`src/rtl/bus_arb_pkg.sv`:
```
// Shared types for the bus arbiter: FSM state encoding and a wrap-around index helper.
package bus_arb_pkg;

    typedef enum logic [1:0] {
        IDLE = 2'b00,
        ADDR = 2'b01,
        DATA = 2'b10
    } state_t;

    function automatic int wrap_inc(input int idx, input int n);
        return (idx + 1 >= n) ? 0 : idx + 1;
    endfunction

endpackage

```
`src/rtl/bus_if.sv`:
```
// Shared slave bus: two-beat transactions, each beat handshaken by valid/ready.
interface bus_if #(
    parameter int DATA_W = 32
);
    logic              valid;
    logic              read;
    logic              ready;
    logic [DATA_W-1:0] read_data;

    modport master (output valid, output read, input ready, input read_data);
    modport slave  (input valid, input read, output ready, output read_data);
endinterface

```
`src/rtl/bus_arbiter_rr_pick.sv`:
```
// Round-robin picker: first set request at or above ptr, wrapping to 0.
module rr_pick
    import bus_arb_pkg::*;
#(
    parameter int N     = 4,
    parameter int IDX_W = $clog2(N)
) (
    input  logic [N-1:0]     req,
    input  logic [IDX_W-1:0] ptr,
    output logic [N-1:0]     win,
    output logic [IDX_W-1:0] idx,
    output logic             any
);

    int               pos;
    logic [IDX_W-1:0] pos_idx;

    always_comb begin
        win     = '0;
        idx     = '0;
        any     = 1'b0;
        pos     = 0;
        pos_idx = '0;
        for (int off = 0; off < N; off++) begin
            pos = int'(ptr) + off;
            if (pos >= N) begin
                pos = pos - N;
            end
            pos_idx = IDX_W'(pos);
            if (!any && req[pos_idx]) begin
                any          = 1'b1;
                idx          = pos_idx;
                win[pos_idx] = 1'b1;
            end
        end
    end

endmodule

```
`src/rtl/bus_arbiter.sv`:
```
// Round-robin arbiter granting one master at a time onto a shared two-beat bus.
// Optional watchdog abort is enabled by defining ARB_TIMEOUT_EN.
module bus_arbiter
    import bus_arb_pkg::*;
#(
    parameter int NUM_MASTERS    = 4,
    parameter int DATA_W         = 32,
    parameter int TIMEOUT_CYCLES = 16
) (
    input  logic                   clk,
    input  logic                   reset,
    input  logic [NUM_MASTERS-1:0] m_valid,
    input  logic [NUM_MASTERS-1:0] m_read,
    output logic [NUM_MASTERS-1:0] m_ready,
    output logic [DATA_W-1:0]      m_rdata,
    output logic [NUM_MASTERS-1:0] m_grant,
    output logic [NUM_MASTERS-1:0] m_err,
    bus_if.master                  busm
);

    localparam int IDX_W = $clog2(NUM_MASTERS);

    state_t                 state, state_next;
    logic [NUM_MASTERS-1:0] grant, grant_next;
    logic [IDX_W-1:0]       grant_idx, grant_idx_next;
    logic [IDX_W-1:0]       ptr, ptr_next;
    logic [NUM_MASTERS-1:0] pick_win;
    logic [IDX_W-1:0]       pick_idx;
    logic                   pick_any;
    logic                   held;
    logic                   bus_valid;
    logic                   beat_done;
    logic                   timeout;

    rr_pick #(
        .N     (NUM_MASTERS),
        .IDX_W (IDX_W)
    ) u_pick (
        .req (m_valid),
        .ptr (ptr),
        .win (pick_win),
        .idx (pick_idx),
        .any (pick_any)
    );

    // The bus is driven straight from the granted master; nothing leaks out while IDLE.
    assign held      = (state != IDLE);
    assign bus_valid = held & m_valid[grant_idx];
    assign beat_done = bus_valid & busm.ready;

    assign busm.valid = bus_valid;
    assign busm.read  = held & m_read[grant_idx];
    assign m_ready    = held ? (grant & {NUM_MASTERS{busm.ready}}) : '0;
    assign m_rdata    = held ? busm.read_data : '0;
    assign m_grant    = grant;

    always_ff @(posedge clk or posedge reset) begin
        if (reset) begin
            state     <= IDLE;
            grant     <= '0;
            grant_idx <= '0;
            ptr       <= '0;
        end else begin
            state     <= state_next;
            grant     <= grant_next;
            grant_idx <= grant_idx_next;
            ptr       <= ptr_next;
        end
    end

    // Grant is latched on leaving IDLE and held until the data beat (or an abort) retires it.
    always_comb begin
        state_next     = state;
        grant_next     = grant;
        grant_idx_next = grant_idx;
        ptr_next       = ptr;
        case (state)
            IDLE: begin
                if (pick_any) begin
                    state_next     = ADDR;
                    grant_next     = pick_win;
                    grant_idx_next = pick_idx;
                end
            end
            ADDR: begin
                if (timeout) begin
                    state_next = IDLE;
                    grant_next = '0;
                    ptr_next   = IDX_W'(wrap_inc(int'(grant_idx), NUM_MASTERS));
                end else if (beat_done) begin
                    state_next = DATA;
                end
            end
            DATA: begin
                if (timeout || beat_done) begin
                    state_next = IDLE;
                    grant_next = '0;
                    ptr_next   = IDX_W'(wrap_inc(int'(grant_idx), NUM_MASTERS));
                end
            end
            default: begin
                state_next = IDLE;
                grant_next = '0;
            end
        endcase
    end

`ifdef ARB_TIMEOUT_EN
    localparam int CNT_W = $clog2(TIMEOUT_CYCLES + 1);

    logic [CNT_W-1:0]       timer;
    logic [NUM_MASTERS-1:0] err;

    // Counts stalled beat cycles; restarts whenever the state changes or a beat lands.
    always_ff @(posedge clk or posedge reset) begin
        if (reset) begin
            timer <= '0;
            err   <= '0;
        end else begin
            if (!held || beat_done || (state_next != state)) begin
                timer <= '0;
            end else begin
                timer <= timer + 1'b1;
            end
            err <= timeout ? grant : '0;
        end
    end

    assign timeout = held && !beat_done && (timer == CNT_W'(TIMEOUT_CYCLES - 1));
    assign m_err   = err;
`else
    logic timeout_unused;

    assign timeout_unused = (TIMEOUT_CYCLES > 0);
    assign timeout        = 1'b0;
    assign m_err          = '0;
`endif

endmodule

```
`src/flat_wrapper.sv`:
```
// flat-port wrapper written by rule: the top's interface ports become plain ports
module bus_arbiter_flat import bus_arb_pkg::*;
#(
    parameter int NUM_MASTERS    = 4,
    parameter int DATA_W         = 32,
    parameter int TIMEOUT_CYCLES = 16
)
  (clk, reset, m_valid, m_read, m_ready, m_rdata, m_grant, m_err, busm_valid, busm_read, busm_ready, busm_read_data);
  bus_if #(.DATA_W(DATA_W)) busm_i ();
  input  logic clk;
  input  logic reset;
  input  logic [NUM_MASTERS-1:0] m_valid;
  input  logic [NUM_MASTERS-1:0] m_read;
  output logic [NUM_MASTERS-1:0] m_ready;
  output logic [DATA_W-1:0] m_rdata;
  output logic [NUM_MASTERS-1:0] m_grant;
  output logic [NUM_MASTERS-1:0] m_err;
  output wire logic [$bits(busm_i.valid)-1:0] busm_valid;
  output wire logic [$bits(busm_i.read)-1:0] busm_read;
  input wire logic [$bits(busm_i.ready)-1:0] busm_ready;
  input wire logic [$bits(busm_i.read_data)-1:0] busm_read_data;
  assign busm_valid = busm_i.valid;
  assign busm_read = busm_i.read;
  assign busm_i.ready = busm_ready;
  assign busm_i.read_data = busm_read_data;
  bus_arbiter #(.NUM_MASTERS(NUM_MASTERS), .DATA_W(DATA_W), .TIMEOUT_CYCLES(TIMEOUT_CYCLES)) u_core (.clk(clk), .reset(reset), .m_valid(m_valid), .m_read(m_read), .m_ready(m_ready), .m_rdata(m_rdata), .m_grant(m_grant), .m_err(m_err), .busm(busm_i));
endmodule
```
`config.mk`:
```
export PLATFORM = ihp-sg13g2
export DESIGN_NAME = bus_arbiter_flat
export DESIGN_NICKNAME = d
export VERILOG_FILES = /design/src/rtl/bus_arb_pkg.sv /design/src/rtl/bus_if.sv /design/src/rtl/bus_arbiter_rr_pick.sv /design/src/rtl/bus_arbiter.sv /design/src/flat_wrapper.sv
export SDC_FILE = /design/constraint.sdc
export NUM_CORES = 1
export LEC_CHECK = 0
export ABC_AREA = 0
export BUFFER_PORTS_ARGS = -buffer_cell sg13g2_buf_2
export CORE_MARGIN = 35
export CORE_UTILIZATION = 41
export DETAILED_ROUTE_END_ITERATION = 10
export GPL_TIMING_DRIVEN = 0
export PLACE_DENSITY_LB_ADDON = 0.3
export REMOVE_ABC_BUFFERS = 1
export SETUP_SLACK_MARGIN = 0.02
export SYNTH_ARGS = -nofsm -noshare
export SYNTH_HDL_FRONTEND = slang
export SYNTH_SLANG_ARGS = --single-unit
```
`constraint.sdc`:
```
create_clock -name clk -period 1.3 [get_ports clk]
set_clock_uncertainty 0.05 [all_clocks]
set_input_delay 0.065 -clock clk [delete_from_list [all_inputs] [get_ports clk]]
set_output_delay 0.065 -clock clk [all_outputs]
set_load 0.005 [all_outputs]
```
==> results.md, run 1 <==
* Outcome: finished clean
* Pre-antenna DRT Iters at 4
* Post-synth top area cell: dfrbpq_1
* Count leader, synth: and2_1
* Metal4 Use GR at 0%
* Fin nets at 262
* Setup Fix Bufs, Post-CTS at 0
* Comb pwr share at 58.9%
* Tot GR Track Use at 5.10%
* CP endpoint kind: output port
* Placer Congestion at 0.626
* Num CTS Buffers at 3
* Ant. Diodes at 0
* Tot Pwr at 1.97 mW
* Sequential element share of the synthesized area at 28.8%
* DR iter-0 viols at 44
* Metal2 usage at 12.2%
* Kind of critical path: flop to output port
* Share of power burned in registers at 35.5%
* Pwr Density at 804 mW/mm^2
* Net Sw Frac at 36.1%
* Vias in the first global route at 1136
* Commonest cells in the netlist: and2_1, dfrbpq_1, a21o_1
* Slew headroom at 90.2%
* Maxcap violations at 0
* Layout area overhead at 44.2%
* GRT Max-Usage Layer: Metal2
* Kind of start point of the critical path: flop
* Core Box Area at 0.00389 sq mm
* Tap cells at 0
* CTS Sinks at 10
* Crit path max fanout at 8
* H-tree levels at 1
* WL/cell at 32.5 um
* Post-Route WL at 7060 um
* Data arrival, critical path at 1.06 ns
* Critical Path RT at 1.19 ns
* Pin count of the biggest net entering global routing at 9
* Worst slew pin tran at 0.246 ns
* Synthesized area per cell at 13.5 sq um
* CTS tree: done
* Initial core utilization at 43.7%
* CP peak stage delay at 0.23 ns
* Main flop type after synthesis: dfrbpq_1
* Min Clock Period, post-route at 1.17 ns
* Antenna violations before repair at 0
* Via density per instance at 5.30
* HPWL Detailed at 6350 um
* Clk Latency, worst-skew pair at 0.16 ns
* Synth warnings at 1
* Clock root cell: buf_2
* Metal3 Track Usage GR at 8.54%
* Row count at 16
* Final setup viols at 0
* Clock buffer depth at 2
* Fmax at 0.854 GHz
* Largest cells by area after synthesis: dfrbpq_1, and2_1, a21o_1, mux4_1, o21ai_1
* CP cell instances: or2_1, buf_1, buf_2, and2_1, and2_1, buf_2
* Tcrit/Tclk final at 90.1%
* Vias post-DR at 1150
* Crit-path slowest cell: dfrbpq_1
* Post-Synthesis Cells at 126
* Share of cells above drive strength 1 at 42.4%
* IO Count at 89
* DRC violations left at 0
* GRT Residual Overflow at 0
* RSZ-0062 raised after global routing: false
* First-pass GRT wire length at 9580 um
* Die X at 134 um
* Max IR drop VDD at 0.00758 V
* Max-fanout violation count at 0
* Clk slew on worst S/H paths at 0.05 ns
* Yosys cell types at 24
* Clock share of power at 5.6%
* #FFs+latches synth at 10
* Antenna Violating Nets Remaining at 0
* Top-area cell type share of the netlist area at 28.8%
* TNS Setup at 0 ns
* Final hold violations at 0
* Power Internal at 1.26 mW
* Net Sw Power at 0.712 mW
* Max Slew Vio Count at 0
* Cell Area, Synth at 0.00170 sq mm
* PortBufs at 84
* Hold Crit Class: input pin to asynchronous set/reset pin
* Die height at 134 um
* Leak at 105 nW
* Die Area at 0.0181 sq mm
* Final core occ at 63.0%
-- cells by family after synthesis --
family / synth area share [%]
DFF: 28.8
and+or+nand+nor: 35.9
buffers and inverters: 11.1
xor gates and xnor gates: 0.855
other: 0.427
muxes: 6.62
AOI/OAI and AO/OA: 16.2
-- path summary, 6_finish.rpt --
check | startpoint | to | slack (ns) | depth (start not counted)
max in group asynchronous | reset | u_core.state[1]$_DFFE_PP0P_ | 0.82 | 3
min in group clk | m_valid[1] | u_core.m_grant[1]$_DFFE_PP0P_ | 0.09 | 4
min | reset | u_core.m_grant[3]$_DFFE_PP0P_ | 0.09 | 2
min reg2reg | u_core.state[1]$_DFFE_PP0P_ | u_core.state[0]$_DFFE_PP0P_ | 0.26 | 1
max reg2reg | u_core.grant_idx[1]$_DFFE_PP0P_ | u_core.ptr[1]$_DFFE_PP0P_ | 0.14 | 4
max | u_core.state[1]$_DFFE_PP0P_ | m_ready[0] | 0.13 | 6
-- layout make-up --
class,instances,area [sq um]
multi-input combinational,97,1010
sequential,10,492
timing repair buffer,96,851
tie,4,29.0
fill,223,1440
inverter,7,38.1
clock buffer,3,27.2
-- power groups by stage --
stage / clock network, mW / registers (mW) / logic [mW]
6_report: 0.110 / 0.699 / 1.16
5_1_grt: 0.121 / 0.712 / 1.27
4_1_cts: 0.109 / 0.697 / 1.16
3_5_place_dp: 0 / 0.704 / 1.16
3_3_place_gp: 0 / 0.714 / 1.05
2_1_floorplan: 0 / 0.690 / 0.562
-- critical path, delay by kind of cell (launching register included) --
kind	cells	cell delay [ns]
buffers and inverters	3	0.34
DFF	1	0.23
and+or+nand+nor	3	0.33
-- layout by cell type (no fill, tap or decap), drive strengths merged --
master | synthesis | layout
a21o | 9 | 9
a21oi | 6 | 6
a221oi | 3 | 3
and2 | 40 | 40
and3 | 1 | 1
buf | 11 | 99
dfrbpq | 10 | 10
inv | 7 | 7
mux2 | 2 | 2
mux4 | 2 | 2
nand2 | 8 | 8
nand2b | 7 | 7
nand3 | 1 | 1
nor2 | 5 | 5
nor4 | 2 | 2
o21ai | 7 | 7
or2 | 3 | 3
tielo | 1 | 4
xor2 | 1 | 1
-- registers in the layout (all words and copies together) (netlist names) --
name / count
u_core.state: 2
u_core.grant_idx: 2
u_core.ptr: 2
u_core.m_grant: 4
-- what timing repair did --
| action | 4_1_cts | 5_1_grt |
|---|---|---|
| hold buffers | 0 | 0 |
| gates resized for setup | 0 | 2 |
| setup endpoints to repair | 0 | 4 |
-- routing by layer --
layer | wire (um) | share of wire, %
Metal5 | 0 | 0
Metal4 | 59 | 0.84
Metal3 | 3370 | 48
Metal2 | 3630 | 51
-- per-stage QoR --
| stage | area (sq um) | hold slack, ns | std cells | worst slack (ns) |
|---|---|---|---|---|
| floorplan | 1570 | 0.138 | 118 | 0.0595 |
| global placement | 2330 | 0.253 | 202 | -0.103 |
| finish | 2450 | 0.0878 | 217 | 0.129 |
| CTS | 2450 | 0.0865 | 217 | 0.0419 |
| global route | 2450 | 0.0854 | 217 | 0.0208 |
| detailed placement | 2420 | 0.255 | 214 | 0.117 |
Power figures use the tool's default switching activity.
==> inputs of run 2 (changes only) <==
--- a/config.mk
+++ b/config.mk
@@ -10,8 +10,7 @@
 export CORE_MARGIN = 35
 export CORE_UTILIZATION = 41
 export DETAILED_ROUTE_END_ITERATION = 10
-export GPL_TIMING_DRIVEN = 0
-export PLACE_DENSITY_LB_ADDON = 0.3
+export PLACE_DENSITY = 0.89
 export REMOVE_ABC_BUFFERS = 1
 export SETUP_SLACK_MARGIN = 0.02
 export SYNTH_ARGS = -nofsm -noshare
==> run 2 against run 1 <==
- critical path depth decreased by 1
- routed wire length decreased by 6.3%
- global-route usage decreased by 0.46 points
- hold slack improved by 0.0039 ns
- first-iteration DRC count increased by 39%
- clock-buffer cell count unchanged
- maximum frequency increased by 2.0%
- cell count decreased by 0.46%
- cell area decreased by 0.15%
==> results.md, run 2 (synthesis gave the netlist of run 1 again) <==
* Outcome: finished clean
* Fmax at 0.871 GHz (+2.0%)
* Placed insts at 213 (-0.47%)
* Min Clock Period, post-route at 1.15 ns (-0.0230 ns)
* Critical Path RT at 1.19 ns (about the same)
* Tcrit/Tclk final at 88.3% (-1.8 points)
* Maxcap violations at 0 (unchanged)
* Clock root cell: buf_2
* Placed Area at 0.00241 sq mm (-0.23%)
* H-tree levels at 1 (unchanged)
* Tot GR Track Use at 4.64% (-0.46 points)
* Setup Fix Bufs, Post-CTS at 0 (unchanged)
* Num CTS Buffers at 3 (unchanged)
* Die height at 134 um (unchanged)
* DR iter-0 viols at 61 (+39%)
* Pin count of the biggest net entering global routing at 9 (unchanged)
* Row count at 16 (unchanged)
* Comb pwr share at 59.2% (+0.3 points)
* IO Count at 89 (unchanged)
* PortBufs at 84 (unchanged)
* CP peak stage delay at 0.25 ns (+0.02 ns)
* Post-route design area at 0.00245 sq mm (-0.15%)
* Pre-antenna DRT Iters at 4 (unchanged)
* Power Internal at 1.26 mW (+0.18%)
* Hold Crit Class: input pin to asynchronous set/reset pin
* Most used cell, CP: buf_1
* CP cell instances: or2_2, buf_1, buf_1, and2_1, buf_2
* Clk Latency, worst-skew pair at 0.16 ns (about the same)
* CTS tree: done
* Crit-path slowest cell: dfrbpq_1
* CTS Hold Bufs at 0 (unchanged)
* Net Sw Frac at 35.4% (-0.75 points)
* CP endpoint kind: output port
* Die X at 134 um (unchanged)
* Crit path max fanout at 8 (unchanged)
* Die Area at 0.0181 sq mm (unchanged)
* Via density per instance at 5.06 (-4.6%)
* Post-Layout Cell Count at 216 (-0.46%)
* Worst slew pin tran at 0.222 ns (-0.0247 ns)
* Fin nets at 261 (-0.38%)
* Kind of critical path: flop to output port
* Max-fanout violation count at 0 (unchanged)
* First-pass GRT wire length at 8760 um (-8.6%)
* Clock share of power at 5.3% (-0.3 points)
* Antenna violations before repair at 0 (unchanged)
* GRT Residual Overflow at 0 (unchanged)
* Placer Congestion at 0.645 (+2.9%)
* Leak at 106 nW (+0.79%)
* Final core occ at 62.9% (-0.093 points)
* Max IR drop VDD at 0.00896 V (+18%)
* Commonest non-fill, non-tap cells in the layout: buf_2, and2_1, dfrbpq_1, a21o_1
* Slew headroom at 91.2% (+0.99 points)
* Reg2reg setup slack at 0.18 ns (+0.04 ns)
* Max reg flops at 4 (unchanged)
* TNS Setup at 0 ns (unchanged)
* Antenna Violating Nets Remaining at 0 (unchanged)
* Post-Route WL at 6610 um (-6.3%)
* Vias post-DR at 1092 (-5.0%)
* Final setup viols at 0 (unchanged)
* CTS Sinks at 10 (unchanged)
* Most common cell after layout, fill and taps aside: buf_2
* Max Slew Vio Count at 0 (unchanged)
* DRC violations left at 0 (unchanged)
* WL/cell at 30.6 um (-5.8%)
* Data arrival, critical path at 1.03 ns (-0.03 ns)
* Pwr Density at 798 mW/mm^2 (-0.84%)
* HPWL Detailed at 6030 um (-5.0%)
* Tot Pwr at 1.95 mW (-0.98%)
* RSZ-0062 raised after global routing: false
* Kind of start point of the critical path: flop
* Initial core utilization at 43.7% (unchanged)
* Net Sw Power at 0.690 mW (-3.0%)
* Layout area overhead at 44.0%
* Cell family with most CP delay: buffers and inverters
* Tap cells at 0 (unchanged)
* Final hold violations at 0 (unchanged)
* Clock buffer depth at 2 (unchanged)
* Clk slew on worst S/H paths at 0.06 ns (about the same)
* Vias in the first global route at 1121 (-1.3%)
* Core Box Area at 0.00389 sq mm (unchanged)
* Post_cts resized at 0 (unchanged)
* Buf/Inv on CP at 3 (unchanged)
* Share of cells above drive strength 1 at 43.5% (+1.1 points)
* Share of power burned in registers at 35.5% (about the same)
* Ant. Diodes at 0 (unchanged)
## run 2: changes by cell type in the layout (fill, tap and decap cells not counted)
cell,delta
buf_1,-3
buf_2,+2
dfrbpq_1,+1
dfrbpq_2,-1
or2_1,-1
or2_2,+1
## run 2: worst paths after layout
kind	start	cells past startpoint	end
worst max-delay path	u_core.state[0]$_DFFE_PP0P_	5	m_rdata[17]
worst min-delay path	reset	2	u_core.grant_idx[1]$_DFFE_PP0P_
worst max register to register	u_core.grant_idx[1]$_DFFE_PP0P_	4	u_core.ptr[0]$_DFFE_PP0P_
worst min register to register	u_core.m_grant[0]$_DFFE_PP0P_	1	u_core.m_grant[0]$_DFFE_PP0P_
max in group asynchronous	reset	3	u_core.m_grant[2]$_DFFE_PP0P_
min in group clk	busm_ready	3	u_core.state[1]$_DFFE_PP0P_
## run 2: worst register-to-register path: cells and delay by family, from the launching register on
kind             cells  stage delay, ns
DFF                  1            0.23
muxes                2            0.39
and+or+nand+nor      2            0.32
## run 2: metal layers
layer   vias to the layer above  GRT usage, %  wire, um
Metal5                        -             0         0
Metal4                        0             0        69
Metal3                       20          10.8      4340
Metal2                      478          7.26      2200
Metal1                      594             -         -
## run 2: final cells by class
type,instances,area [sq um]
clock buffers,3,27.2
fillers,225,1440
inverters,7,38.1
multi-input cells,97,1010
flip-flops and latches,10,490
tie cells,4,29.0
repair buffers,95,847
## run 2: power groups by stage
stage | sequential [mW] | clock, mW | combinational, mW
4_1_cts | 0.695 | 0.107 | 1.15
3_5_place_dp | 0.701 | 0 | 1.15
2_1_floorplan | 0.690 | 0 | 0.562
3_3_place_gp | 0.694 | 0 | 1.13
6_report | 0.693 | 0.102 | 1.16
5_1_grt | 0.710 | 0.118 | 1.26
## run 2: metrics by stage
stage | setup WS (ns) | hold WS [ns]
floorplan | 0.0595 | 0.138
global placement | 0.250 | 0.254
detailed placement | 0.208 | 0.259
CTS | 0.0587 | 0.0868
global route | 0.0425 | 0.0940
finish | 0.152 | 0.0917
==> inputs of run 3 (changes only) <==
--- a/config.mk
+++ b/config.mk
@@ -5,12 +5,12 @@
 export SDC_FILE = /design/constraint.sdc
 export NUM_CORES = 1
 export LEC_CHECK = 0
-export ABC_AREA = 0
+export ABC_AREA = 1
 export BUFFER_PORTS_ARGS = -buffer_cell sg13g2_buf_2
 export CORE_MARGIN = 35
-export CORE_UTILIZATION = 41
+export CORE_UTILIZATION = 45
 export DETAILED_ROUTE_END_ITERATION = 10
-export PLACE_DENSITY = 0.89
+export PLACE_DENSITY = 0.9
 export REMOVE_ABC_BUFFERS = 1
 export SETUP_SLACK_MARGIN = 0.02
 export SYNTH_ARGS = -nofsm -noshare
==> run 3 against run 2 <==
- highest routed layer unchanged
- combinational power rose by 41%
- hold slack improved by 0.086 ns
- critical path type is now flop to flop
- clock-buffer cell count did not move
- die area rose by 5.5%
==> results.md, run 3 <==
* Outcome: finished clean
* R2R Path Start: u_core.ptr[0]$_DFFE_PP0P_
* Clock root cell: buf_2
* Core Box Area at 0.00435 sq mm (+12%)
* Fmax at 0.839 GHz (-3.7%)
* Post-Synthesis Cells at 185 (+47%)
* Crit-path slowest cell: dfrbpq_2
* Clk slew on worst S/H paths at 0.05 ns (about the same)
* CTS Hold Bufs at 0 (unchanged)
* First-pass GRT wire length at 10700 um (+22%)
* Kind of start point of the critical path: flop
* Slew headroom at 91.7% (+0.51 points)
* Antenna Violating Nets Remaining at 0 (unchanged)
* Min Clock Period, post-route at 1.19 ns (+0.0436 ns)
* Clk Latency, worst-skew pair at 0.16 ns (about the same)
* Num CTS Buffers at 3 (unchanged)
* Post-route design area at 0.00286 sq mm (+17%)
* IO Count at 89 (unchanged)
* Initial core utilization at 47.9% (+4.2 points)
* Synth warnings at 1 (unchanged)
* Hold Crit Class: input pin to asynchronous set/reset pin
* CTS tree: done
* Tcrit/Tclk final at 91.7% (+3.4 points)
* Antenna violations before repair at 0 (unchanged)
* Placer Congestion at 0.500 (-22%)
* DRC violations left at 0 (unchanged)
* Placed Area at 0.00283 sq mm (+17%)
* HPWL Detailed at 6990 um (+16%)
* Maxcap violations at 0 (unchanged)
* Row count at 17 (+1)
* Kind of critical path: flop to flop
* Count leader, synth: nor2b_1
* Synthesized area per cell at 11.3 sq um (-16%)
* Fillcell total at 255 (+13%)
* Vias in the first global route at 1297 (+16%)
* Post-synth top area cell: dfrbpq_1
* RR Endpoint: u_core.m_grant[2]$_DFFE_PP0P_
* Largest cells by area after synthesis: dfrbpq_1, nor2b_1, nand2_1, nand2_2, nand3_1
* Leak at 109 nW (+3.6%)
* Crit path max fanout at 8 (unchanged)
* Most common cell after layout, fill and taps aside: buf_2
* Tap cells at 0 (unchanged)
* Ant. Diodes at 0 (unchanged)
* Worst slew pin tran at 0.209 ns (-0.0129 ns)
* RSZ-0062 raised after global routing: false
* Final hold violations at 0 (unchanged)
* Fin nets at 323 (+24%)
* WL/cell at 27.5 um (-10%)
* Vias post-DR at 1409 (+29%)
* Share of cells above drive strength 1 at 43.9% (+0.37 points)
* Sequential element share of the synthesized area at 23.5% (-5.3 points)
* Top-area cell type share of the netlist area at 23.5% (-5.3 points)
* DR iter-0 viols at 98 (+61%)
* Die Area at 0.0191 sq mm (+5.5%)
* Buf/Inv on CP at 1 (-2)
* Yosys cell types at 23 (-4.2%)
* Via density per instance at 5.07 (+0.25%)
* Max-fanout violation count at 0 (unchanged)
* Die X at 138 um (+2.7%)
* CP peak stage delay at 0.26 ns (about the same)
* Reg2reg setup slack at 0.11 ns (-0.07 ns)
* PortBufs at 84 (unchanged)
* Post-Route WL at 7660 um (+16%)
* Reg2Reg Depth at 10 (+6)
* Critical Path RT at 1.29 ns (+0.10 ns)
* Commonest cells in the netlist: nor2b_1, nand2_1, nand2_2
* Die height at 138 um (+2.7%)
* CTS Sinks at 10 (unchanged)
* Cell family with most CP delay: simple AND/OR/NAND/NOR gates
* Levels on crit path at 10 (+5)
* Final setup viols at 0 (unchanged)
* Clock buffer depth at 2 (unchanged)
* Final core occ at 65.8% (+3.0 points)
* #FFs+latches synth at 10 (unchanged)
* Max reg flops at 4 (unchanged)
* Max Slew Vio Count at 0 (unchanged)
* Max IR drop VDD at 0.00736 V (-18%)
* CP endpoint kind: flop
* GRT Residual Overflow at 0 (unchanged)
* Pin count of the biggest net entering global routing at 9 (unchanged)
* Main flop type after synthesis: dfrbpq_1
* Tot GR Track Use at 5.20% (+0.55 points)
* TNS Setup at 0 ns (unchanged)
* Cell Area, Synth at 0.00208 sq mm (+23%)
* Commonest non-fill, non-tap cells in the layout: buf_2, nor2b_1, nand2_1, nand2_2, inv_1
* H-tree levels at 1 (unchanged)
* Data arrival, critical path at 1.19 ns (+0.16 ns)
* Pre-antenna DRT Iters at 4 (unchanged)
* Layout area overhead at 37.5%
* CP cell instances: buf_8, nand2_2, nand2_2, nand2_2, nand3_1, nor3_1, nor2b_1, nand2_1, nand2_1, nand2_1
* Pwr Density at 855 mW/mm^2 (+7.2%)
run 3: timing repair:
item / in CTS / in global routing
setup buffers: 0 / 1
resized for setup: 0 / 1
endpoints found under the setup margin: 0 / 6
run 3: layout make-up:
type	count	area, sq um	share of cell area [%]
tie	4	29.0	1.01
clock buffer	3	27.2	0.951
inverter	18	112	3.93
timing repair buffer	97	873	30.5
sequential	10	492	17.2
multi-input combinational	146	1330	46.5
run 3: report_power, final:
part / switching [mW] / internal [mW]
sequential: 0.114 / 0.600
combinational: 0.960 / 0.672
clock: 0.0565 / 0.0458
run 3: layer usage:
layer | vias up | GRT usage, % | share of wire (%) | wire [um]
Metal4 | 0 | 0 | 2.7 | 206
Metal5 | - | 0 | 0 | 0
Metal3 | 42 | 5.16 | 26 | 1970
Metal1 | 763 | - | - | -
Metal2 | 604 | 16.9 | 72 | 5480
run 3: worst max-delay path by stage:
stage,from,to
after detailed placement,u_core.ptr[0]$_DFFE_PP0P_,u_core.m_grant[2]$_DFFE_PP0P_
after global routing,u_core.ptr[0]$_DFFE_PP0P_,u_core.m_grant[2]$_DFFE_PP0P_
after floorplan,u_core.state[1]$_DFFE_PP0P_,u_core.m_grant[0]$_DFFE_PP0P_
after global placement,u_core.ptr[0]$_DFFE_PP0P_,u_core.m_grant[1]$_DFFE_PP0P_
after CTS,u_core.ptr[0]$_DFFE_PP0P_,u_core.m_grant[2]$_DFFE_PP0P_
final,u_core.ptr[0]$_DFFE_PP0P_,u_core.m_grant[2]$_DFFE_PP0P_
run 3: kinds of logic after synthesis:
family | after synthesis | synth area share, %
buffers and inverters | 28 | 12.3
xor gates and xnor gates | 2 | 1.39
AOI/OAI and AO/OA | 21 | 9.15
DFF | 10 | 23.5
and+or+nand+nor | 123 | 53.3
other | 1 | 0.348
run 3: worst reg2reg max path, delay by kind of cell, from the launching register on:
family,cells,stage delay [ns]
buffers and inverters,1,0.11
DFF,1,0.26
and+or+nand+nor,9,0.66
run 3: metrics by stage:
step | instances | worst slack, ns | power (mW) | hold slack [ns]
after floorplan | 178 | 0.0110 | 1.64 | 0.141
after global placement | 274 | 0.0881 | 2.29 | 0.249
after detailed placement | 274 | 0.0496 | 2.34 | 0.254
after CTS | 277 | 0.0351 | 2.44 | 0.179
after global routing | 278 | 0.0209 | 2.65 | 0.192
final | 278 | 0.108 | 2.45 | 0.178
